--- src/rtl/note_sequencer_pkg.sv ---
// Shared types, note divisor table and octave helpers for the note sequencer.
package note_sequencer_pkg;

  typedef enum logic [1:0] {IDLE, FETCH, PLAY, GAP} state_e;

  localparam logic [3:0]  NOTE_REST  = 4'd15;
  localparam logic [3:0]  NOTE_MAX   = 4'd12;  // 13..15 are all rests
  localparam logic [1:0]  OCT_UP     = 2'b10;
  localparam logic [1:0]  OCT_DN     = 2'b01;
  localparam logic [23:0] TERM_RESET = 24'd631;

  localparam logic [9:0] DIVIS [13] = '{
    10'd631, 10'd596, 10'd562, 10'd531, 10'd501, 10'd473, 10'd446,
    10'd421, 10'd398, 10'd375, 10'd354, 10'd334, 10'd316
  };

  // Pattern byte i lives at bits [8*i +: 8]; a build can swap in its own tune via PATTERN.
  localparam logic [127:0] DEFAULT_PATTERN = 128'h0340_5070_90B0_C0F0_C1B0_9070_5040_2000;

  function automatic logic is_rest(input logic [3:0] note);
    return note > NOTE_MAX;
  endfunction

  // Divider terminal value for a note/octave pair; rests never reach the term register.
  function automatic logic [23:0] note_term(input logic [3:0] note, input logic [1:0] oct);
    logic [23:0] base;
    base = TERM_RESET;
    if (note <= NOTE_MAX) base = {14'd0, DIVIS[note]};
    case (oct)
      OCT_UP:  return base >> 1;
      OCT_DN:  return base << 1;
      default: return base;
    endcase
  endfunction

endpackage

--- src/rtl/note_sequencer_if.sv ---
// Control/status bundle between the button front end and the sequencer.
interface note_sequencer_if;
  logic        start;
  logic        stop;
  logic        loop_en;
  logic [23:0] term;
  logic        term_upd;
  logic        gate;
  logic        busy;
  logic [3:0]  step;
  logic        done;

  modport master (output start, stop, loop_en,
                  input  term, term_upd, gate, busy, step, done);
  modport slave  (input  start, stop, loop_en,
                  output term, term_upd, gate, busy, step, done);
endinterface

--- src/rtl/note_sequencer_pattern_rom.sv ---
// Case-based pattern ROM with a registered read port (data follows addr by one cycle).
module note_sequencer_pattern_rom
  import note_sequencer_pkg::*;
#(
  parameter int             STEPS   = 16,
  parameter logic [127:0]   PATTERN = DEFAULT_PATTERN
) (
  input  logic       clk,
  input  logic [3:0] addr_i,
  output logic [7:0] data_o
);

  logic [7:0] word;
  logic [7:0] data_q;

  // Decode the step index; anything past the pattern length reads as a rest.
  always_comb begin
    word = {NOTE_REST, 4'h0};
    case (addr_i)
      4'd0:  word = PATTERN[7:0];
      4'd1:  word = PATTERN[15:8];
      4'd2:  word = PATTERN[23:16];
      4'd3:  word = PATTERN[31:24];
      4'd4:  word = PATTERN[39:32];
      4'd5:  word = PATTERN[47:40];
      4'd6:  word = PATTERN[55:48];
      4'd7:  word = PATTERN[63:56];
      4'd8:  word = PATTERN[71:64];
      4'd9:  word = PATTERN[79:72];
      4'd10: word = PATTERN[87:80];
      4'd11: word = PATTERN[95:88];
      4'd12: word = PATTERN[103:96];
      4'd13: word = PATTERN[111:104];
      4'd14: word = PATTERN[119:112];
      4'd15: word = PATTERN[127:120];
      default: word = {NOTE_REST, 4'h0};
    endcase
    if (int'(addr_i) >= STEPS) word = {NOTE_REST, 4'h0};
  end

  // Registered read.
  always_ff @(posedge clk) data_q <= word;

  assign data_o = data_q;

endmodule

--- src/rtl/note_sequencer.sv ---
// Step sequencer: walks the pattern ROM, times notes in beats, drives divider term and gate.
module note_sequencer
  import note_sequencer_pkg::*;
#(
  parameter logic [23:0]  BEAT_CYCLES = 24'd12_500_000,
  parameter logic [23:0]  GAP_CYCLES  = 24'd1_250_000,
  parameter int           STEPS       = 16,
  parameter logic [127:0] PATTERN     = DEFAULT_PATTERN
) (
  input  logic            clk,
  input  logic            rst,
  note_sequencer_if.slave bus
);

  state_e      state_q, state_d;
  logic [3:0]  step_q, step_d;
  logic [23:0] cyc_q, cyc_d;     // cycles within the current beat / gap
  logic [1:0]  beat_q, beat_d;   // beats elapsed in PLAY; split keeps 4-beat notes in 24 bits
  logic [1:0]  len_q, len_d;
  logic        rest_q, rest_d;
  logic [23:0] term_q, term_d;
  logic        upd_q, upd_d;
  logic        done_q, done_d;
  logic [7:0]  rom_data;
  logic [23:0] new_term;
  logic        last_step;

  // ROM is addressed with the next step so FETCH sees the new entry.
  note_sequencer_pattern_rom #(.STEPS(STEPS), .PATTERN(PATTERN)) u_rom (
    .clk    (clk),
    .addr_i (step_d),
    .data_o (rom_data)
  );

  assign new_term  = note_term(rom_data[7:4], rom_data[3:2]);
  assign last_step = (step_q == 4'(STEPS - 1));

  // State and datapath registers.
  always_ff @(posedge clk) begin
    if (rst) begin
      state_q <= IDLE;
      step_q  <= '0;
      cyc_q   <= '0;
      beat_q  <= '0;
      len_q   <= '0;
      rest_q  <= 1'b0;
      term_q  <= TERM_RESET;
      upd_q   <= 1'b0;
      done_q  <= 1'b0;
    end else begin
      state_q <= state_d;
      step_q  <= step_d;
      cyc_q   <= cyc_d;
      beat_q  <= beat_d;
      len_q   <= len_d;
      rest_q  <= rest_d;
      term_q  <= term_d;
      upd_q   <= upd_d;
      done_q  <= done_d;
    end
  end

  // Next-state, duration counting and term update; stop overrides everything.
  always_comb begin
    state_d = state_q;
    step_d  = step_q;
    cyc_d   = cyc_q + 24'd1;
    beat_d  = beat_q;
    len_d   = len_q;
    rest_d  = rest_q;
    term_d  = term_q;
    upd_d   = 1'b0;
    done_d  = 1'b0;
    unique case (state_q)
      IDLE: begin
        cyc_d  = '0;
        beat_d = '0;
        if (bus.start) begin
          state_d = FETCH;
          step_d  = '0;
        end
      end
      FETCH: begin
        len_d   = rom_data[1:0];
        rest_d  = is_rest(rom_data[7:4]);
        if (!is_rest(rom_data[7:4]) && (new_term != term_q)) begin
          term_d = new_term;
          upd_d  = 1'b1;
        end
        state_d = PLAY;
        cyc_d   = '0;
        beat_d  = '0;
      end
      PLAY: begin
        if (cyc_q == BEAT_CYCLES - 24'd1) begin
          cyc_d  = '0;
          beat_d = beat_q + 2'd1;
        end
        // Last beat is cut short by the articulation gap.
        if ((beat_q == len_q) && (cyc_q == BEAT_CYCLES - GAP_CYCLES - 24'd1)) begin
          state_d = GAP;
          cyc_d   = '0;
          beat_d  = '0;
        end
      end
      GAP: begin
        if (cyc_q == GAP_CYCLES - 24'd1) begin
          cyc_d = '0;
          if (!last_step) begin
            step_d  = step_q + 4'd1;
            state_d = FETCH;
          end else if (bus.loop_en) begin
            step_d  = '0;
            state_d = FETCH;
          end else begin
            step_d  = '0;
            done_d  = 1'b1;
            state_d = IDLE;
          end
        end
      end
    endcase
    if (bus.stop) begin
      state_d = IDLE;
      step_d  = '0;
      cyc_d   = '0;
      beat_d  = '0;
      term_d  = term_q;
      upd_d   = 1'b0;
      done_d  = 1'b0;
    end
  end

  assign bus.term     = term_q;
  assign bus.term_upd = upd_q;
  assign bus.gate     = (state_q == PLAY) && !rest_q;
  assign bus.busy     = (state_q != IDLE);
  assign bus.step     = step_q;
  assign bus.done     = done_q;

endmodule
--- src/flat_wrapper.sv ---
// flat-port wrapper written by rule: the top's interface ports become plain ports
module note_sequencer_flat import note_sequencer_pkg::*;
#(
  parameter logic [23:0]  BEAT_CYCLES = 24'd12_500_000,
  parameter logic [23:0]  GAP_CYCLES  = 24'd1_250_000,
  parameter int           STEPS       = 16,
  parameter logic [127:0] PATTERN     = DEFAULT_PATTERN
)
  (clk, rst, bus_start, bus_stop, bus_loop_en, bus_term, bus_term_upd, bus_gate, bus_busy, bus_step, bus_done);
  note_sequencer_if bus_i ();
  input  logic clk;
  input  logic rst;
  input wire logic [$bits(bus_i.start)-1:0] bus_start;
  input wire logic [$bits(bus_i.stop)-1:0] bus_stop;
  input wire logic [$bits(bus_i.loop_en)-1:0] bus_loop_en;
  output wire logic [$bits(bus_i.term)-1:0] bus_term;
  output wire logic [$bits(bus_i.term_upd)-1:0] bus_term_upd;
  output wire logic [$bits(bus_i.gate)-1:0] bus_gate;
  output wire logic [$bits(bus_i.busy)-1:0] bus_busy;
  output wire logic [$bits(bus_i.step)-1:0] bus_step;
  output wire logic [$bits(bus_i.done)-1:0] bus_done;
  assign bus_i.start = bus_start;
  assign bus_i.stop = bus_stop;
  assign bus_i.loop_en = bus_loop_en;
  assign bus_term = bus_i.term;
  assign bus_term_upd = bus_i.term_upd;
  assign bus_gate = bus_i.gate;
  assign bus_busy = bus_i.busy;
  assign bus_step = bus_i.step;
  assign bus_done = bus_i.done;
  note_sequencer #(.BEAT_CYCLES(BEAT_CYCLES), .GAP_CYCLES(GAP_CYCLES), .STEPS(STEPS), .PATTERN(PATTERN)) u_core (.clk(clk), .rst(rst), .bus(bus_i));
endmodule
--- config.mk ---
export PLATFORM = ihp-sg13g2
export DESIGN_NAME = note_sequencer_flat
export DESIGN_NICKNAME = d
export VERILOG_FILES = /design/src/rtl/note_sequencer_pkg.sv /design/src/rtl/note_sequencer_if.sv /design/src/rtl/note_sequencer_pattern_rom.sv /design/src/rtl/note_sequencer.sv /design/src/flat_wrapper.sv
export SDC_FILE = /design/constraint.sdc
export NUM_CORES = 1
export LEC_CHECK = 0
export ABC_AREA = 1
export ABC_CLOCK_PERIOD_IN_PS = 1700
export BUFFER_PORTS_ARGS = -buffer_cell sg13g2_buf_4
export CAP_MARGIN = 10
export CORE_MARGIN = 18
export CORE_UTILIZATION = 46
export CTS_BUF_LIST = sg13g2_buf_4 sg13g2_buf_8
export CTS_CLUSTER_SIZE = 6
export DETAILED_ROUTE_END_ITERATION = 10
export GPL_TIMING_DRIVEN = 0
export PLACE_DENSITY = 0.69
export RECOVER_POWER = 100
export SYNTH_ARGS = -nofsm -noshare
export SYNTH_HDL_FRONTEND = slang
export SYNTH_HIERARCHICAL = 1
export SYNTH_SLANG_ARGS = --single-unit
--- constraint.sdc ---
create_clock -name clk -period 1.7 [get_ports clk]
set_input_delay 0.34 -clock clk [delete_from_list [all_inputs] [get_ports clk]]
set_output_delay 0.34 -clock clk [all_outputs]
set_load 0.005 [all_outputs]
--- ihp-sg13g2_excerpts/config.mk ---
# Excerpt of ihp-sg13g2/config.mk
# A value set with ?= is a default, which the design's own settings replace.
export DONT_USE_CELLS += \
sg13g2_lgcp_1 \
sg13g2_sighold \
sg13g2_slgcp_1 \
sg13g2_dfrbp_2
export IO_PLACER_V ?= Metal2
export IO_PLACER_H ?= Metal3
export CORE_MARGIN ?= 17.5
export PLACE_DENSITY ?= 0.65
export MIN_ROUTING_LAYER    ?= Metal2
export MAX_ROUTING_LAYER    ?= Metal5
--- ihp-sg13g2_excerpts/tech.lef ---
# Excerpt of ihp-sg13g2/lef/sg13g2_tech.lef
LAYER Metal1
  TYPE ROUTING ;
  DIRECTION HORIZONTAL ;
  PITCH 0.42 ;
  WIDTH 0.16 ;
END Metal1
LAYER Metal2
  TYPE ROUTING ;
  DIRECTION VERTICAL ;
  PITCH 0.48 ;
  WIDTH 0.20 ;
END Metal2
LAYER Metal3
  TYPE ROUTING ;
  DIRECTION HORIZONTAL ;
  PITCH 0.42 ;
  WIDTH 0.20 ;
END Metal3
LAYER Metal4
  TYPE ROUTING ;
  DIRECTION VERTICAL ;
  PITCH 0.48 ;
  WIDTH 0.20 ;
END Metal4
LAYER Metal5
  TYPE ROUTING ;
  DIRECTION HORIZONTAL ;
  PITCH 0.42 ;
  WIDTH 0.20 ;
END Metal5
# Excerpt of ihp-sg13g2/lef/sg13g2_stdcell.lef
SITE CoreSite
  CLASS CORE ;
  SIZE 0.48 BY 3.78 ;
END CoreSite
--- ihp-sg13g2_excerpts/setRC.tcl ---
# Excerpt of ihp-sg13g2/setRC.tcl
# Resistance in kohm and capacitance in pF, per um of wire. Final timing uses extracted values instead.
set_layer_rc -layer Metal2 -resistance 2.53519E-03 -capacitance 1.69121E-04
set_layer_rc -layer Metal3 -resistance 1.54329E-03 -capacitance 1.82832E-04
set_layer_rc -layer Metal4 -resistance 6.31424E-04 -capacitance 1.66454E-04
set_layer_rc -layer Metal5 -resistance 6.84051E-04 -capacitance 8.57431E-05
set_wire_rc -signal -resistance 2.07259E-03 -capacitance 1.73072E-04
set_wire_rc -clock -resistance 2.48603E-03 -capacitance 1.44812E-04
--- ihp-sg13g2_excerpts/cells.lib ---
/* An excerpt, not the whole library; the values are those that the flow read. Cells: for some kinds
   of gate, the type with the most instances after synthesis (run 1). It also covers part of the
   worst setup path after layout (run 1). Some of that path's arcs have their delay table, in full.
   Further tables are examples, with their first few index points only. Other cells, attributes and
   tables are omitted. */
/* ihp-sg13g2/lib/sg13g2_stdcell_typ_1p20V_25C.lib */
library (sg13g2_stdcell_typ_1p20V_25C) {
  delay_model : table_lookup;
  capacitive_load_unit (1,pf);
  leakage_power_unit : "1pW";
  time_unit : "1ns";
  voltage_unit : "1V";
  nom_temperature : 25;
  nom_voltage : 1.2;
  operating_conditions (sg13g2_stdcell_typ_1p20V_25C) {
    process : 1;
    temperature : 25;
    voltage : 1.2;
  }
  lu_table_template (TIMING_DELAY_7x7ds1) {
    variable_1 : input_net_transition;
    variable_2 : total_output_net_capacitance;
  }
  power_lut_template (passive_POWER_7x1ds1) {
    variable_1 : input_transition_time;
  }
  cell (sg13g2_a21oi_1) {
    area : 9.072;
    cell_leakage_power : 114.477;
    pin (Y) {
      direction : "output";
      function : "!((A1*A2)+B1)";
    }
    pin (A1) {
      direction : "input";
      capacitance : 0.00301392;
    }
    pin (A2) {
      direction : "input";
      capacitance : 0.00304949;
    }
    pin (B1) {
      direction : "input";
      capacitance : 0.00287829;
    }
  }
  cell (sg13g2_buf_1) {
    area : 7.2576;
    pin (X) {
      direction : "output";
      function : "A";
      timing () {
        related_pin : "A";
        timing_sense : positive_unate;
        timing_type : combinational;
        cell_rise (TIMING_DELAY_7x7ds1) {
          index_1 ("0.0186, 0.0966, 0.174, 0.3294, 0.6408, 1.263, 2.5074");
          index_2 ("0.001, 0.0234, 0.039, 0.0648, 0.108, 0.18, 0.3");
          values ( \
            "0.0497009, 0.115315, 0.158891, 0.230819, 0.350969, 0.551218, 0.884669", \
            "0.0829743, 0.149228, 0.192875, 0.26469, 0.385024, 0.585176, 0.91895", \
            "0.103788, 0.170779, 0.214343, 0.286279, 0.406452, 0.606907, 0.940268", \
            "0.132908, 0.202704, 0.246186, 0.317797, 0.437829, 0.63809, 0.971759", \
            "0.172056, 0.249008, 0.292117, 0.363637, 0.483223, 0.683356, 1.01661", \
            "0.224761, 0.315172, 0.358203, 0.429152, 0.5489, 0.747993, 1.08054", \
            "0.295565, 0.406667, 0.45348, 0.525325, 0.64542, 0.845755, 1.1786" \
          );
        }
      }
    }
    pin (A) {
      direction : "input";
      capacitance : 0.00226339;
    }
  }
  cell (sg13g2_dfrbpq_1) {
    area : 48.9888;
    cell_leakage_power : 510.516;
    pin (Q) {
      direction : "output";
      function : "IQ";
      timing () {
        related_pin : "CLK";
        timing_sense : non_unate;
        timing_type : rising_edge;
        cell_fall (TIMING_DELAY_7x7ds1) {
          index_1 ("0.0186, 0.0966, 0.174, 0.3294, 0.6408, 1.263, 2.5074");
          index_2 ("0.001, 0.0234, 0.039, 0.0648, 0.108, 0.18, 0.3");
          values ( \
            "0.154285, 0.209118, 0.243731, 0.300859, 0.396453, 0.555453, 0.820278", \
            "0.191894, 0.246853, 0.281603, 0.338701, 0.434144, 0.593605, 0.857955", \
            "0.217177, 0.272107, 0.306819, 0.363899, 0.459339, 0.618299, 0.883161", \
            "0.253708, 0.308658, 0.343414, 0.400468, 0.495945, 0.654813, 0.919667", \
            "0.304544, 0.359502, 0.394272, 0.451322, 0.546755, 0.705678, 0.97054", \
            "0.373717, 0.428682, 0.463415, 0.520528, 0.615938, 0.774976, 1.03977", \
            "0.460282, 0.51517, 0.549932, 0.607023, 0.702482, 0.861511, 1.12629" \
          );
        }
      }
    }
    pin (CLK) {
      direction : "input";
      capacitance : 0.00276968;
      internal_power () {
        rise_power (passive_POWER_7x1ds1) {
          index_1 ("0.0186, 0.0966");
          values ( \
            "0.0110468, 0.0106605" \
          );
        }
      }
    }
    pin (D) {
      direction : "input";
      capacitance : 0.00141962;
    }
    pin (RESET_B) {
      direction : "input";
      capacitance : 0.00508666;
    }
    ff (IQ,IQN) {
      clear : "RESET_B'";
      clocked_on : "CLK";
      next_state : "D";
    }
  }
  cell (sg13g2_inv_1) {
    area : 5.4432;
    cell_leakage_power : 63.0032;
    pin (Y) {
      direction : "output";
      function : "!(A)";
    }
    pin (A) {
      direction : "input";
      capacitance : 0.00286745;
    }
  }
  cell (sg13g2_nand2_1) {
    area : 7.2576;
    cell_leakage_power : 81.2456;
    pin (Y) {
      direction : "output";
      function : "!(A*B)";
    }
    pin (A) {
      direction : "input";
      capacitance : 0.00288593;
    }
    pin (B) {
      direction : "input";
      capacitance : 0.00297812;
    }
  }
  cell (sg13g2_nor2_1) {
    area : 7.2576;
    cell_leakage_power : 82.9235;
    pin (Y) {
      direction : "output";
      function : "!(A+B)";
      timing () {
        related_pin : "A";
        timing_sense : negative_unate;
        timing_type : combinational;
        cell_rise (TIMING_DELAY_7x7ds1) {
          index_1 ("0.0186, 0.0966, 0.174, 0.3294, 0.6408, 1.263, 2.5074");
          index_2 ("0.001, 0.0234, 0.039, 0.0648, 0.108, 0.18, 0.3");
          values ( \
            "0.0419479, 0.172917, 0.262696, 0.410879, 0.65908, 1.07259, 1.76256", \
            "0.0656106, 0.20404, 0.294121, 0.442904, 0.691418, 1.10509, 1.79543", \
            "0.078468, 0.231196, 0.322426, 0.471306, 0.720053, 1.13415, 1.82326", \
            "0.0942048, 0.278964, 0.376611, 0.528871, 0.778382, 1.19248, 1.88214", \
            "0.113173, 0.354733, 0.468592, 0.635964, 0.89528, 1.31255, 2.0027", \
            "0.138483, 0.462657, 0.607311, 0.806095, 1.09842, 1.54006, 2.23976", \
            "0.171975, 0.607649, 0.801928, 1.06065, 1.41535, 1.92632, 2.68189" \
          );
        }
      }
    }
    pin (A) {
      direction : "input";
      capacitance : 0.00304068;
    }
    pin (B) {
      direction : "input";
      capacitance : 0.00291906;
    }
  }
}
### Word level (Yosys, flattened, before mapping)

Memory sizes are Yosys's and may differ from the RTL's. A register that Yosys moved wholly into a read port is not among the register bits.
Index checks and enable logic that the tools add are counted.

| storage, ports and cells | value |
|---|---|
| register bits | 69 |
| bits in latches | 0 |
| RAM bits | 0 |
| bits in read-only memories | 256 |
| input bits | 5 |
| output and inout port bits | 32 |
| logic and storage cells | 78 |
| memories kept | 2 |

| cells by class | value |
|---|---|
| add/sub/neg operators | 3 |
| multipliers | 0 |
| div/mod/pow operators | 0 |
| magnitude comparators | 3 |
| eq/ne operators | 15 |
| shift-type cells | 0 |
| muxes and demuxes | 24 |
| bitwise gates (word level) | 6 |
| reductions and logical operators | 15 |

Memory list:

| name | words | width | read ports | clocked after Yosys merged registers in | wr ports | RTL line | text |
|---|---|---|---|---|---|---|---|
| (no name shown) | 16 | 10 | 1 | 0 | 0 | note_sequencer_pkg.sv:28 | `if (note <= NOTE_MAX) base = {14'd0, DIVIS[note]};` |
| (no name shown) | 16 | 6 | 1 | 1 | 0 | note_sequencer_pattern_rom.sv:19 | `case (addr_i)` |

Operators by type and width:

| kind | count |
|---|---|
| 24-bit 2-to-1 mux | 3 |
| 24-bit one-hot mux with 3 select lines | 1 |
| 24-bit equality test, second input constant | 2 |
| 24-bit one-hot mux with 2 select lines | 1 |
| 10-bit 2-to-1 mux | 3 |
| 24-bit by 1-bit adder with 24-bit output, second input constant | 1 |
| 24-bit by 21-bit equality test with 1-bit output, second input constant | 1 |
| 24-bit != test | 1 |
| 4-bit 2-to-1 mux | 4 |
| 2-bit 2-to-1 mux | 6 |
| 2-bit one-hot mux with 4 select lines | 1 |
| 4-bit one-hot mux with 2 select lines | 1 |
| 2-bit equality test, second input constant | 3 |
| 3-bit AND reduction | 2 |
| 5-bit >= comparator, second input constant | 1 |
| 1-bit NOT | 5 |
| 4-bit NOT with 5-bit output | 1 |
| 5-bit OR reduction | 1 |
| 4-bit by 1-bit adder with 4-bit output, second input constant | 1 |
| 2-bit by 1-bit equality test with 1-bit output, second input constant | 2 |
| 4-bit equality test, second input constant | 1 |
| 4-bit greater-than comparator, second input constant | 1 |
| 4-bit less-or-equal comparator, second input constant | 1 |
| 2-bit by 1-bit != test with 1-bit output, second input constant | 2 |
| other kinds (13) | 20 |

### Depth between registers and ports, before layout

Gate-level depths: netlist (run 1).

| depth | value |
|---|---|
| depth after elaboration | 9 |
| mapped depth | 19 |
| gate-level depth less buffers | 16 |

### Modules after synthesis

Netlist (run 1), hierarchy kept.

By module, submodules not included:

| module | instances | cells each | area an instance (um^2) | sequential area each (um^2) |
|---|---|---|---|---|
| note_sequencer | 1 | 468 | 5,860.5 | 2,351.5 |
| note_sequencer_pattern_rom | 1 | 33 | 524.4 | 293.9 |

### Worst setup path after synthesis (run 1)

OpenSTA, ideal clock, no wires.

| timing path | value |
|---|---|
| kind | register to register |
| from | reg u_core.cyc_q[0] |
| to | reg u_core.u_rom.data_q[7], in the netlist u_core/u_rom/data_o[7] |
| setup time | 0.116 ns |
| arrival time | 1.450 ns |
| required time | 1.584 ns |
| path slack | 0.133 ns |
| cell stages (with the launch flop) | 12 |
| buffers on the path | 0 |
| period minus slack after synthesis | 1.567 ns |
| cells stage by stage | dfrbpq_1 > nand2_2 > nor2b_2 > nand2_2 > nor4_1 > and2_1 > nand2_1 > nor2_1 > a21oi_1 > nor3_1 > xor2_1 > and2_1 |

| on the way | value |
|---|---|
| cells in the longest elaborated chain, start to end | 4 |

RTL lines:

| what | RTL line | text |
|---|---|---|
| from (decl) | note_sequencer.sv:17 | `logic [23:0] cyc_q, cyc_d;` |
| from (signal assigned) | note_sequencer.sv:53 | `cyc_q <= cyc_d;` |
| 24-bit by 21-bit equality test with 1-bit output | note_sequencer.sv:107 | `if (cyc_q == GAP_CYCLES - 24'd1) begin` |
| 4-bit 2-to-1 mux | note_sequencer.sv:107 |  |
| 4-bit one-hot mux with 2 select lines | note_sequencer.sv:74 | `unique case (state_q)` |
| 4-bit 2-to-1 mux | note_sequencer.sv:123 | `if (bus.stop) begin` |
| net u_core.step_d[2] | note_sequencer.sv:16 | `logic [3:0] step_q, step_d;` |
| to (decl) | note_sequencer_pattern_rom.sv:14 | `logic [7:0] data_q;` |

The timed path passes the listed nets, and every way through them passes these cells.
A chain may end at the register's enable or synchronous reset.

### Final worst setup path (run 1)

| timing path | value |
|---|---|
| from | reg u_core.u_rom.data_q[5], in the netlist u_core/u_rom/data_o[5] |
| to | reg u_core.term_q[10], in the netlist u_core/bus.term[10] |

| on the way | value |
|---|---|
| cells in the longest elaborated chain, start to end | 9 |
| elaborated cells on any way between the ends | 12 |
| those cells by class | order compare (2); eq/ne (1); mux (4); bitwise (1); reduce/logical (3); memory (1) |

RTL lines:

| what | RTL line | text |
|---|---|---|
| 4-bit NOT with 5-bit output (not written as such) | note_sequencer_pkg.sv:28 |  |
| memory read 16 x 10 bit | n/a |  |
| 10-bit 2-to-1 mux (not written as such) (2 in series) | note_sequencer_pkg.sv:28 |  |
| 10-bit 2-to-1 mux | note_sequencer_pkg.sv:28 |  |
| 24-bit one-hot mux with 2 select lines | note_sequencer_pkg.sv:29 | `case (oct)` |
| 24-bit != test | note_sequencer.sv:86 | `if (!is_rest(rom_data[7:4]) && (new_term != term_q)) begin` |
| 1-bit logical AND | note_sequencer.sv:86 |  |
| 3-bit AND reduction (no line) | n/a |  |
| to (signal assigned) | note_sequencer.sv:57 | `term_q <= term_d;` |
| to (decl) | note_sequencer.sv:21 | `logic [23:0] term_q, term_d;` |

Several ways; a longest one is shown, not always the timed one. The select of a mux whose other input is x is not followed.

### Use of the excerpt's cells after synthesis (run 1)

Instances and area:

| cell type | count | total area (um^2) |
|---|---|---|
| nand2_1 | 106 | 769.3 |
| inv_1 | 69 | 375.6 |
| nor2_1 | 61 | 442.7 |
| dfrbpq_1 | 54 | 2,645.4 |
| a21oi_1 | 24 | 217.7 |
| buf_1 | 21 | 152.4 |
| other types (26) | 166 | 1,781.7 |
| total | 501 | 6,384.9 |

### Slew, load and delay along the final worst setup path (run 1)

With extracted wires. A load is pins plus wire; the timer also models wire resistance, so a delay can differ from the table's value at that load.

| start of the path | value |
|---|---|
| kind | register to register |
| clock arrival at the launching flip-flop | 0.2318 ns |

Arc by arc:

| cell type | pins | edges | wire delay to the input (ns) | slew at the input (ns) | fanout | load (pF) | arc delay (ns) |
|---|---|---|---|---|---|---|---|
| dfrbpq_1 | CLK -> Q | rise -> fall | 0.0000 | 0.0484 | 1 | 0.0041 | 0.1761 |
| buf_4 | A -> X | fall -> fall | 0.0000 | 0.0226 | 3 | 0.0224 | 0.0790 |
| buf_8 | A -> X | fall -> fall | 0.0004 | 0.0310 | 8 | 0.0378 | 0.0818 |
| nor2_2 | A -> Y | fall -> rise | 0.0004 | 0.0290 | 4 | 0.0292 | 0.1271 |
| nor2_2 | A -> Y | rise -> fall | 0.0001 | 0.1350 | 3 | 0.0173 | 0.0921 |
| nor2_2 | B -> Y | fall -> rise | 0.0004 | 0.0600 | 2 | 0.0086 | 0.0676 |
| nand2_1 | A -> Y | rise -> fall | 0.0001 | 0.0621 | 1 | 0.0056 | 0.0643 |
| nand3_1 | A -> Y | fall -> rise | 0.0001 | 0.0496 | 2 | 0.0113 | 0.0678 |
| buf_1 | A -> X | rise -> rise | 0.0001 | 0.0617 | 2 | 0.0092 | 0.0922 |
| nor2_1 | B -> Y | rise -> fall | 0.0001 | 0.0471 | 1 | 0.0078 | 0.0482 |
| nor2_1 | A -> Y | fall -> rise | 0.0001 | 0.0429 | 1 | 0.0037 | 0.0654 |
| nand2_1 | B -> Y | rise -> fall | 0.0000 | 0.0505 | 1 | 0.0073 | 0.0728 |
| nor3_2 | C -> Y | fall -> rise | 0.0001 | 0.0566 | 1 | 0.0070 | 0.0852 |
| nand2_2 | A -> Y | rise -> fall | 0.0001 | 0.0834 | 3 | 0.0202 | 0.0943 |
| buf_8 | A -> X | fall -> fall | 0.0005 | 0.0789 | 4 | 0.0291 | 0.1016 |
| nand2_2 | A -> Y | fall -> rise | 0.0008 | 0.0278 | 2 | 0.0152 | 0.0440 |
| buf_8 | A -> X | rise -> rise | 0.0002 | 0.0491 | 8 | 0.0464 | 0.0880 |
| nand2b_1 | B -> Y | rise -> fall | 0.0013 | 0.0363 | 1 | 0.0029 | 0.0514 |
| nor2b_1 | B_N -> Y | fall -> fall | 0.0000 | 0.0332 | 1 | 0.0018 | 0.0671 |

| end of the path | value |
|---|---|
| arrival time | 1.8028 ns |
| required time | 1.8269 ns |
| path slack | 0.0241 ns |

==> metrics, run 1 <==
vias in the first global route 3142; critical path class flip-flop to flip-flop; number of fill cells 764; Die Y-Extent 154 um; FMAX 0.597 GHz; Final Hold Slack 0.257 ns; Worst-path clk slew 0.05 ns; Reg2Reg Depth 18; H-tree depth 3; unrepaired setup endpoints after global routing true; crit share post-route 0.986; Top delay family on crit path simple AND/OR/NAND/NOR gates; Routed Metal3 length 4490 um; drt total wl 12100 um; synth top area cells dfrbpq_1 (41%), nand2_1 (12%), nor2_1 (6.9%), inv_1 (5.9%), nand3_1 (5.4%); area of the core 13300 um^2; dominant synthesized flop cell dfrbpq_1; Pwr Total 0.00237 W; via count 3447; VDD IR-drop max 13.0 mV; gpl congestion 0.446; synth warn 17; Final HPWL DP 9020 um; DP Area 7230 um^2; worst path arrival time 1.80 ns; Slew HR 0.876; share of cells above drive strength 1 0.148; CP Cell Sequence buf_4 > buf_8 > nor2_2 > nor2_2 > nor2_2 > nand2_1 > nand3_1 > buf_1 > nor2_1 > nor2_1 > nand2_1 > nor3_2 > nand2_2 > buf_8 > nand2_2 > buf_8 > nand2b_1 > nor2b_1; worst hold path startpoint bus_stop; worst hold-check path type primary input to flip-flop; startpoint types flip-flop; Final #Nets 661; RR Startpoint u_core/u_rom/data_o[5]; hold path cells 2; status completed; DRT iter0 DRCs 256; top cell type's share of synthesized area 0.414; max-fanout violation count 0; clk buf depth 2; final slew viol count 0; worst slew pin tran 0.310 ns; Leak Pwr 357 nW; top-count cell post-synth nand2_1; CTS Root Cell buf_4; drt pass-1 iters 4; register bit total from synthesis 54; antenna violations before repair 0; final core utilization 0.605; detailed-routed wire length on Metal4 637 um; reg2reg end u_core/bus.term[10]; largest net degree at the start of global routing 9; number of I/O pins 37; Comb power frac 0.075; post-synth top area cell dfrbpq_1; ant diodes 0; CP Max Fanout 8; sequential power share 0.726; Hold Path End u_core/bus.step[2]; CTS tree built; buffers and inverters on the worst path 5; CP endpoint kind flip-flop; # hold bufs at CTS 0; FP Rows 30; post-DR wirelength/cell 18.5 um; GRT overflow 0; wire length on Metal2 6980 um; ANT nets after route 0; Worst-Skew Late Latency 0.24 ns; Die Width 154 um; DRC viols 0; R2R setup slack 0.02 ns; Initial Util 0.481; Cell Int Power 0.00198 W; Psw 0.000387 W; first-pass GRT wire length 18700 um; Clock Sinks 54; Final min period 1.68 ns; Die ar. 23700 um^2; clock power share 0.199; number of cells on the critical path 18; sequential element share of the synthesized area 0.414; via density per instance 5.25; Avg Inst Size Synth 12.7 um^2; most frequent cells after synthesis nand2_1 (106), inv_1 (69), nor2_1 (61); Hold Fails Final Rpt 0; gr usage total 0.0680; cts bufs inserted 9; post-synthesis cell area 6380 um^2; Worst path max stage delay 0.18 ns; post-route insts no fill 656; max-cap violation count 0; Power per Cell Area 295 nW/um^2; Yosys cell types 32; Req. time, crit path 1.83 ns; synthesized instance count 501; placed insts 596; port bufs 22; CP max stage cell dfrbpq_1; Layout area overhead 25.7%; clk_skew 0.00637 ns; Taps Inserted 0; cell area after layout 8030 um^2; final setup vio count 0; Sw Share 0.163
[area by class of cell]
class / instances / area, um^2 / share of cell area
plain buffers: 24 / 221 / 0.0276
clock buffers: 9 / 131 / 0.0163
clock inverters: 2 / 10.9 / 0.00136
inverters: 71 / 408 / 0.0508
multi-input cells: 345 / 3200 / 0.398
flip-flops and latches: 54 / 2660 / 0.331
tie cells: 69 / 501 / 0.0624
repair buffers: 82 / 902 / 0.112
[registers in the layout, summed over array words and instances, names as in the netlist]
name,cells
u_core/len_q,2
u_core/bus.term_upd,1
u_core/u_rom/data_o,6
u_core/beat_q,2
u_core/bus.step,4
u_core/bus.done,1
u_core/bus.term,11
u_core/state_q,2
u_core/cyc_q,24
u_core/rest_q,1
[layout by cell type, fill, tap and decap left out, drive strengths merged]
| cell type | instances |
|---|---|
| nand2 | 113 |
| buf | 107 |
| inv | 73 |
| nor2 | 64 |
| tiehi | 54 |
| dfrbpq | 54 |
| nand3 | 38 |
| nor3 | 28 |
| a21oi | 25 |
| tielo | 15 |
| xnor2 | 13 |
| o21ai | 12 |
| dlygate4sd2 | 8 |
| nor2b | 8 |
| nor4 | 8 |
| nand4 | 7 |
| nand2b | 6 |
| xor2 | 6 |
| and2 | 5 |
| and3 | 4 |
| a21o | 3 |
| a221oi | 2 |
| mux2 | 2 |
| nand3b | 1 |
[repair_timing]
| action | CTS | global route |
|---|---|---|
| setup endpoints to repair | 18 | 24 |
| pin swaps | 10 | 33 |
| setup buffers | 14 | 38 |
| resized for setup | 24 | 45 |
[routing by layer]
layer   up-vias  global-route usage  share of wire
Metal3      113              0.0915           0.37
Metal5        -                   0              0
Metal1     1857                   -              -
Metal2     1477               0.192           0.58
Metal4        0             0.00136          0.053
[cells by family (layout without fill, tap and decap cells)]
family	count (synthesis)	after routing	share of synthesized area
AND/OR/NAND/NOR	282	282	0.365
buffers and inverters	98	188	0.103
other	4	69	0.00455
multiplexers	2	2	0.00568
AO/OA/AOI/OAI	42	42	0.0639
flip-flops	54	54	0.414
XOR/XNOR	19	19	0.0432
[power groups by stage]
stage,Clock (W),Sequential (W),Combinational (W)
finish,0.000471,0.00172,0.000178
global route,0.000538,0.00172,0.000202
CTS,0.000492,0.00172,0.000158
detailed placement,0,0.00174,0.000156
global placement,0,0.00174,0.000153
floorplan,0,0.00174,0.000115
[per-stage QoR]
stage	TNS, ns	setup WS [ns]
floorplan	0	0.133
global placement	-0.827	-0.182
detailed placement	-5.70	-0.505
CTS	-0.938	-0.138
global route	-1.04	-0.106
finish	0	0.0241
[worst max-delay path by stage]
| stage | startpoint | endpoint | slack [ns] |
|---|---|---|---|
| final | u_core/u_rom/data_o[5] | u_core/bus.term[10] | 0.02 |
| after global routing | u_core/u_rom/data_o[5] | u_core/bus.term[10] | -0.11 |
| after CTS | u_core/u_rom/data_o[5] | u_core/bus.term[10] | -0.14 |
| after detailed placement | u_core/u_rom/data_o[7] | u_core/bus.term[10] | -0.50 |
| after global placement | u_core/cyc_q[17] | u_core/u_rom/data_o[7] | -0.18 |
| after floorplan | u_core/cyc_q[0] | u_core/u_rom/data_o[7] | 0.13 |
Note: power is estimated with default switching activity, not from simulation.
==> inputs of run 2 (changes only) <==
--- a/config.mk
+++ b/config.mk
@@ -6,7 +6,7 @@
 export NUM_CORES = 1
 export LEC_CHECK = 0
 export ABC_AREA = 1
-export ABC_CLOCK_PERIOD_IN_PS = 1700
+export ABC_CLOCK_PERIOD_IN_PS = 1600
 export BUFFER_PORTS_ARGS = -buffer_cell sg13g2_buf_4
 export CAP_MARGIN = 10
 export CORE_MARGIN = 18
@@ -15,7 +15,7 @@
 export CTS_CLUSTER_SIZE = 6
 export DETAILED_ROUTE_END_ITERATION = 10
 export GPL_TIMING_DRIVEN = 0
-export PLACE_DENSITY = 0.69
+export PLACE_DENSITY = 0.65
 export RECOVER_POWER = 100
 export SYNTH_ARGS = -nofsm -noshare
 export SYNTH_HDL_FRONTEND = slang
==> constraint.sdc (replaced) <==
create_clock -name clk -period 1.6 [get_ports clk]
set_input_delay 0.32 -clock clk [delete_from_list [all_inputs] [get_ports clk]]
set_output_delay 0.32 -clock clk [all_outputs]
set_load 0.005 [all_outputs]
==> metrics, run 2 (same netlist as run 1, synthesis figures left out) <==
status finished with violations; failing checks negative setup slack; Reg2Reg Depth 18 (unchanged); most frequent cells in the layout buf_1 (94), nand2_1 (79), inv_1 (63); cell area after layout 8360 um^2 (+4.1%); VDD IR-drop max 2.79 mV (-79%); Final HPWL DP 9160 um (+1.5%); worst setup slack after layout -0.152 ns (-0.176 ns); worst path arrival time 1.88 ns (+0.08 ns); CP Max Fanout 8 (unchanged); startpoint types flip-flop; final core utilization 0.629 (+0.0246); unrepaired setup endpoints after global routing true; worst hold path startpoint bus_stop; final slew viol count 0 (unchanged); hold path cells 2 (unchanged); Final min period 1.75 ns (+0.0759 ns); RR Startpoint u_core/u_rom/data_o[6]; max-fanout violation count 0 (unchanged); Req. time, crit path 1.73 ns (-0.10 ns); critical path class flip-flop to flip-flop; reg2reg end u_core/bus.term[10]; CP max stage cell dfrbpq_2; detailed-routed wire length on Metal4 967 um (+52%); Hold Path End u_core/bus.step[2]; vias in the first global route 3409 (+8.5%); area of the core 13300 um^2 (unchanged); Slew HR 0.873 (-0.00293); share of cells above drive strength 1 0.173 (+0.0246); DRC viols 0 (unchanged); DRT iter0 DRCs 335 (+31%); FMAX 0.571 GHz (-4.3%); Pwr Total 0.00254 W (+7.2%); Worst path max stage delay 0.20 ns (+0.02 ns); Largest register FFs 24 (unchanged); R2R setup slack -0.15 ns (-0.18 ns); worst slew pin tran 0.317 ns (+0.00734 ns); via density per instance 5.43 (+3.3%); FP Rows 30 (unchanged); clk_skew 0.00387 ns (-0.00249 ns); Hold Fails Final Rpt 0 (unchanged); final setup vio count 18 (+18); Power per Cell Area 304 nW/um^2 (+3.0%); worst hold-check path type primary input to flip-flop; number of fill cells 743 (-2.7%); number of I/O pins 37 (unchanged); largest reg by FF count u_core/cyc_q; wire length on Metal2 7390 um (+5.9%); Clock Sinks 54 (unchanged); H-tree depth 3 (unchanged); CTS tree built; gpl congestion 0.467 (+4.8%); Layout area overhead 30.9%; Die ar. 23700 um^2 (unchanged); ant diodes 0 (unchanged); CTS Root Cell buf_4; pre-CTS setup slack -0.587 ns (-0.0818 ns); crit share post-route 1.09 (+0.109); via count 3711 (+7.7%); Leak Pwr 339 nW (-5.1%); GRT overflow 0 (unchanged); # hold bufs at CTS 0 (unchanged); Worst-Skew Late Latency 0.23 ns (about the same); drt total wl 13500 um (+11%); gr usage total 0.0742 (+0.00619); port bufs 22 (unchanged); Die Width 154 um (unchanged); clk buf depth 2 (unchanged); Routed Metal3 length 5100 um (+14%); commonest non-fill, non-tap cell in the layout buf_1; Worst-path clk slew 0.05 ns (about the same); CP endpoint kind flip-flop; first-pass GRT wire length 20600 um (+9.8%); cts bufs inserted 9 (unchanged); Taps Inserted 0 (unchanged); CP Cell Sequence buf_8 > buf_16 > xnor2_1 > buf_2 > buf_2 > nand2_2 > nand2_2 > nand2_1 > nand2_1 > nand2_2 > xnor2_1 > nor3_2 > nand2_2 > buf_8 > nand2_2 > buf_16 > nand2b_1 > nor2b_1; Final #Nets 689 (+4.2%); Die Y-Extent 154 um (unchanged); Initial Util 0.481 (unchanged); DP Area 7230 um^2 (unchanged); drt pass-1 iters 4 (unchanged); CP most frequent cell nand2_2; antenna violations before repair 0 (unchanged); max-cap violation count 0 (unchanged); ANT nets after route 0 (unchanged); largest net degree at the start of global routing 9 (unchanged); post-DR wirelength/cell 19.7 um (+6.6%)
==> run 2: changes by cell type in the layout (fill, tap and decap cells not counted), moves of 4 or more <==
cell,before,now
nor2_1,51,47
nand2_2,21,34
buf_4,25,15
nor2_2,13,17
buf_2,3,9
buf_1,71,94
nand2_1,92,79
dlygate4sd2_1,8,17
==> run 2: worst max path at each step <==
stage	start	end	slack, ns	cells after the start
after global placement	u_core/cyc_q[17]	u_core/u_rom/data_o[5]	-0.30	10
final	u_core/u_rom/data_o[6]	u_core/bus.term[10]	-0.15	18
after global routing	u_core/u_rom/data_o[5]	u_core/bus.term[10]	-0.24	16
after CTS	u_core/u_rom/data_o[7]	u_core/bus.term[8]	-0.48	20
after floorplan	u_core/cyc_q[0]	u_core/u_rom/data_o[7]	0.03	11
after detailed placement	u_core/u_rom/data_o[6]	u_core/bus.term[8]	-0.59	18
==> run 2: cell type report <==
class	instances	area, um^2	share of cell area
inverter	71	412	0.0493
tie	69	501	0.0599
clock inverter	2	10.9	0.00130
timing repair buffer	111	1140	0.137
sequential	54	2660	0.319
multi-input combinational	345	3290	0.393
buffer	23	207	0.0248
clock buffer	9	131	0.0156
==> run 2: power by group <==
| group | switching, W | internal, W |
|---|---|---|
| clock | 0.000296 | 0.000212 |
| sequential | 0.00000898 | 0.00182 |
| combinational | 0.000122 | 0.0000811 |
==> run 2: repair_timing <==
item,4_1_cts,5_1_grt
setup endpoints to repair,23,34
endpoints found under the hold margin,0,0
setup buffers,44,46
pin swaps,18,36
resized for setup,28,68
==> run 2: per-layer routing <==
metal | up-vias | global-route usage | part of all wire
Metal5 | - | 0 | 0
Metal4 | 0 | 0.00466 | 0.072
Metal3 | 181 | 0.103 | 0.38
Metal2 | 1614 | 0.202 | 0.55
Metal1 | 1916 | - | -
==> run 2: critical path, delay by kind of cell (launching register included) <==
| family | cells | cell delay [ns] |
|---|---|---|
| and+or+nand+nor | 10 | 0.69 |
| DFF | 1 | 0.20 |
| buffers and inverters | 6 | 0.55 |
| xor gates and xnor gates | 2 | 0.21 |
==> run 2: per-stage QoR <==
step | instances | setup TNS, ns | hold WS, ns
floorplan | 566 | 0 | 0.256
global placement | 588 | -1.58 | 0.269
detailed placement | 596 | -7.41 | 0.267
CTS | 651 | -4.48 | 0.218
global route | 684 | -4.29 | 0.208
finish | 684 | -1.62 | 0.231
==> inputs of run 3 (changes only) <==
--- a/config.mk
+++ b/config.mk
@@ -17,6 +17,7 @@
 export GPL_TIMING_DRIVEN = 0
 export PLACE_DENSITY = 0.65
 export RECOVER_POWER = 100
+export SETUP_SLACK_MARGIN = 0.1
 export SYNTH_ARGS = -nofsm -noshare
 export SYNTH_HDL_FRONTEND = slang
 export SYNTH_HIERARCHICAL = 1
==> metrics, run 3 (same netlist as run 1, synthesis figures left out) <==
Die Y-Extent 154 um (unchanged); Slew HR 0.864 (-0.00994); Taps Inserted 0 (unchanged); area of the core 13300 um^2 (unchanged); max layer used Metal5; first-pass GRT wire length 20100 um (-2.2%); CTS tree built; vias in the first global route 3350 (-1.7%); largest reg by FF count u_core/cyc_q; Die Width 154 um (unchanged); worst hold-check path type primary input to flip-flop; Final min period 1.78 ns (+0.0267 ns); status finished with violations; worst setup slack after layout -0.178 ns (-0.0267 ns); startpoint types flip-flop; drt pass-1 iters 5 (+1); Worst-path clk slew 0.05 ns (about the same); Pwr Total 0.00254 W (about the same); detailed-routed wire length on Metal4 1190 um (+23%); Req. time, crit path 1.72 ns (about the same); port bufs 22 (unchanged); Final HPWL DP 9480 um (+3.5%); largest net degree at the start of global routing 9 (unchanged); drt total wl 13900 um (+3.2%); gpl congestion 0.471 (+0.99%); TNS Setup -1.86 ns (-0.241 ns); Worst-Skew Late Latency 0.24 ns (about the same); clk_skew 0.00845 ns (+0.00458 ns); commonest non-fill, non-tap cell in the layout buf_1; multi-input logic area 3390 um^2 (+3.1%); failing checks negative setup slack; CTS Root Cell buf_4; Initial Util 0.481 (unchanged); Routed Metal3 length 5210 um (+2.2%); ANT nets after route 0 (unchanged); final setup vio count 15 (-3); FMAX 0.562 GHz (-1.5%); crit share post-route 1.11 (+0.0167); number of I/O pins 37 (unchanged); max-fanout violation count 0 (unchanged); GRT overflow 0 (unchanged); final slew viol count 0 (unchanged); worst slew pin tran 0.342 ns (+0.0249 ns); Largest register FFs 24 (unchanged); DRT iter0 DRCs 283 (-16%); Final #Nets 692 (+0.44%); gr usage total 0.0739 (-0.000337); # hold bufs at CTS 0 (unchanged); CP endpoint kind flip-flop; Power per Cell Area 296 nW/um^2 (-2.7%); FP Rows 30 (unchanged); Clock Sinks 54 (unchanged); Leak Pwr 339 nW (+0.15%); post-DR wirelength/cell 20.2 um (+2.7%); clk buf depth 2 (unchanged); share of cells above drive strength 1 0.245 (+0.0720); DRC viols 0 (unchanged); unrepaired setup endpoints after global routing true; Final Hold Slack 0.228 ns (-0.00306 ns); cts bufs inserted 9 (unchanged); ant diodes 0 (unchanged); Hold Fails Final Rpt 0 (unchanged); most frequent cells in the layout buf_1 (87), nand2_1 (79), inv_1 (61); worst path arrival time 1.90 ns (+0.02 ns); number of fill cells 689 (-7.3%); Reg area 2670 um^2 (+0.27%); CP Max Fanout 8 (unchanged); max-cap violation count 0 (unchanged); via count 3765 (+1.5%); VDD IR-drop max 12.0 mV (+330%); via density per instance 5.48 (+1.0%); critical path class flip-flop to flip-flop; Layout area overhead 34.6%; H-tree depth 3 (unchanged); wire length on Metal2 7420 um (+0.32%); antenna violations before repair 0 (unchanged); Die ar. 23700 um^2 (unchanged)
run 3: changes by cell type in the layout (fill, tap and decap cells not counted), moves of 4 or more:
cell / delta
nor2_1: -5
nor2_2: +5
dfrbpq_1: -4
buf_4: +19
nor3_2: +9
buf_2: +5
buf_1: -7
nor3_1: -9
dlygate4sd2_1: -17
dfrbpq_2: +4
run 3: power by group:
group,switching [W],internal [W]
Combinational,0.000118,0.0000826
Sequential,0.0000103,0.00182
Clock,0.000298,0.000212
run 3: timing repair:
action / 4_1_cts / 5_1_grt
endpoints found under the setup margin: 29 / 33
resized for setup: 42 / 90
cloned: 0 / 0
setup buffers: 31 / 49
pin swaps: 25 / 52
run 3: cell type report:
type	count	share of cell area
buffer	27	0.0351
clock buffer	9	0.0152
clock inverter	2	0.00127
inverter	71	0.0492
multi-input combinational	345	0.395
sequential	54	0.311
tie	69	0.0583
timing repair buffer	110	0.136
run 3: worst paths after layout:
check	startpoint	end	slack, ns	cells past startpoint
worst max-delay path	u_core/u_rom/data_o[7]	u_core/bus.term[10]	-0.18	19
worst min-delay path	bus_stop	u_core/bus.step[2]	0.23	2
worst max register to register	u_core/u_rom/data_o[7]	u_core/bus.term[10]	-0.18	19
worst min register to register	u_core/cyc_q[0]	u_core/cyc_q[0]	0.27	1
run 3: stage by stage:
step / std cells / setup slack (ns) / utilization / area, um^2
final: 687 / -0.178 / 0.647 / 8590
after global routing: 687 / -0.265 / 0.647 / 8590
after CTS: 638 / -0.348 / 0.585 / 7770
after detailed placement: 596 / -0.584 / 0.545 / 7240
after global placement: 588 / -0.228 / 0.541 / 7190
after floorplan: 566 / 0.110 / - / 6870
run 3: critical path: stages (launching register included):
cell and delay, ns:
dfrbpq_2 0.20, buf_8 0.08, buf_16 0.07, xnor2_1 0.12, buf_2 0.12, nand2_2 0.07, nand2_2 0.06, nand2_2 0.05
nand2_1 0.06, nand2_2 0.08, xnor2_1 0.12, nor3_2 0.10, nand2_2 0.07, buf_8 0.09, buf_16 0.07, nand2_2 0.03
buf_8 0.08, buf_16 0.07, nand2b_1 0.05, nor2b_2 0.08
run 3: per-layer routing:
metal	vias to the layer above	GRT usage
Metal1	1923	-
Metal2	1656	0.198
Metal3	182	0.108
Metal4	4	0
Metal5	-	0
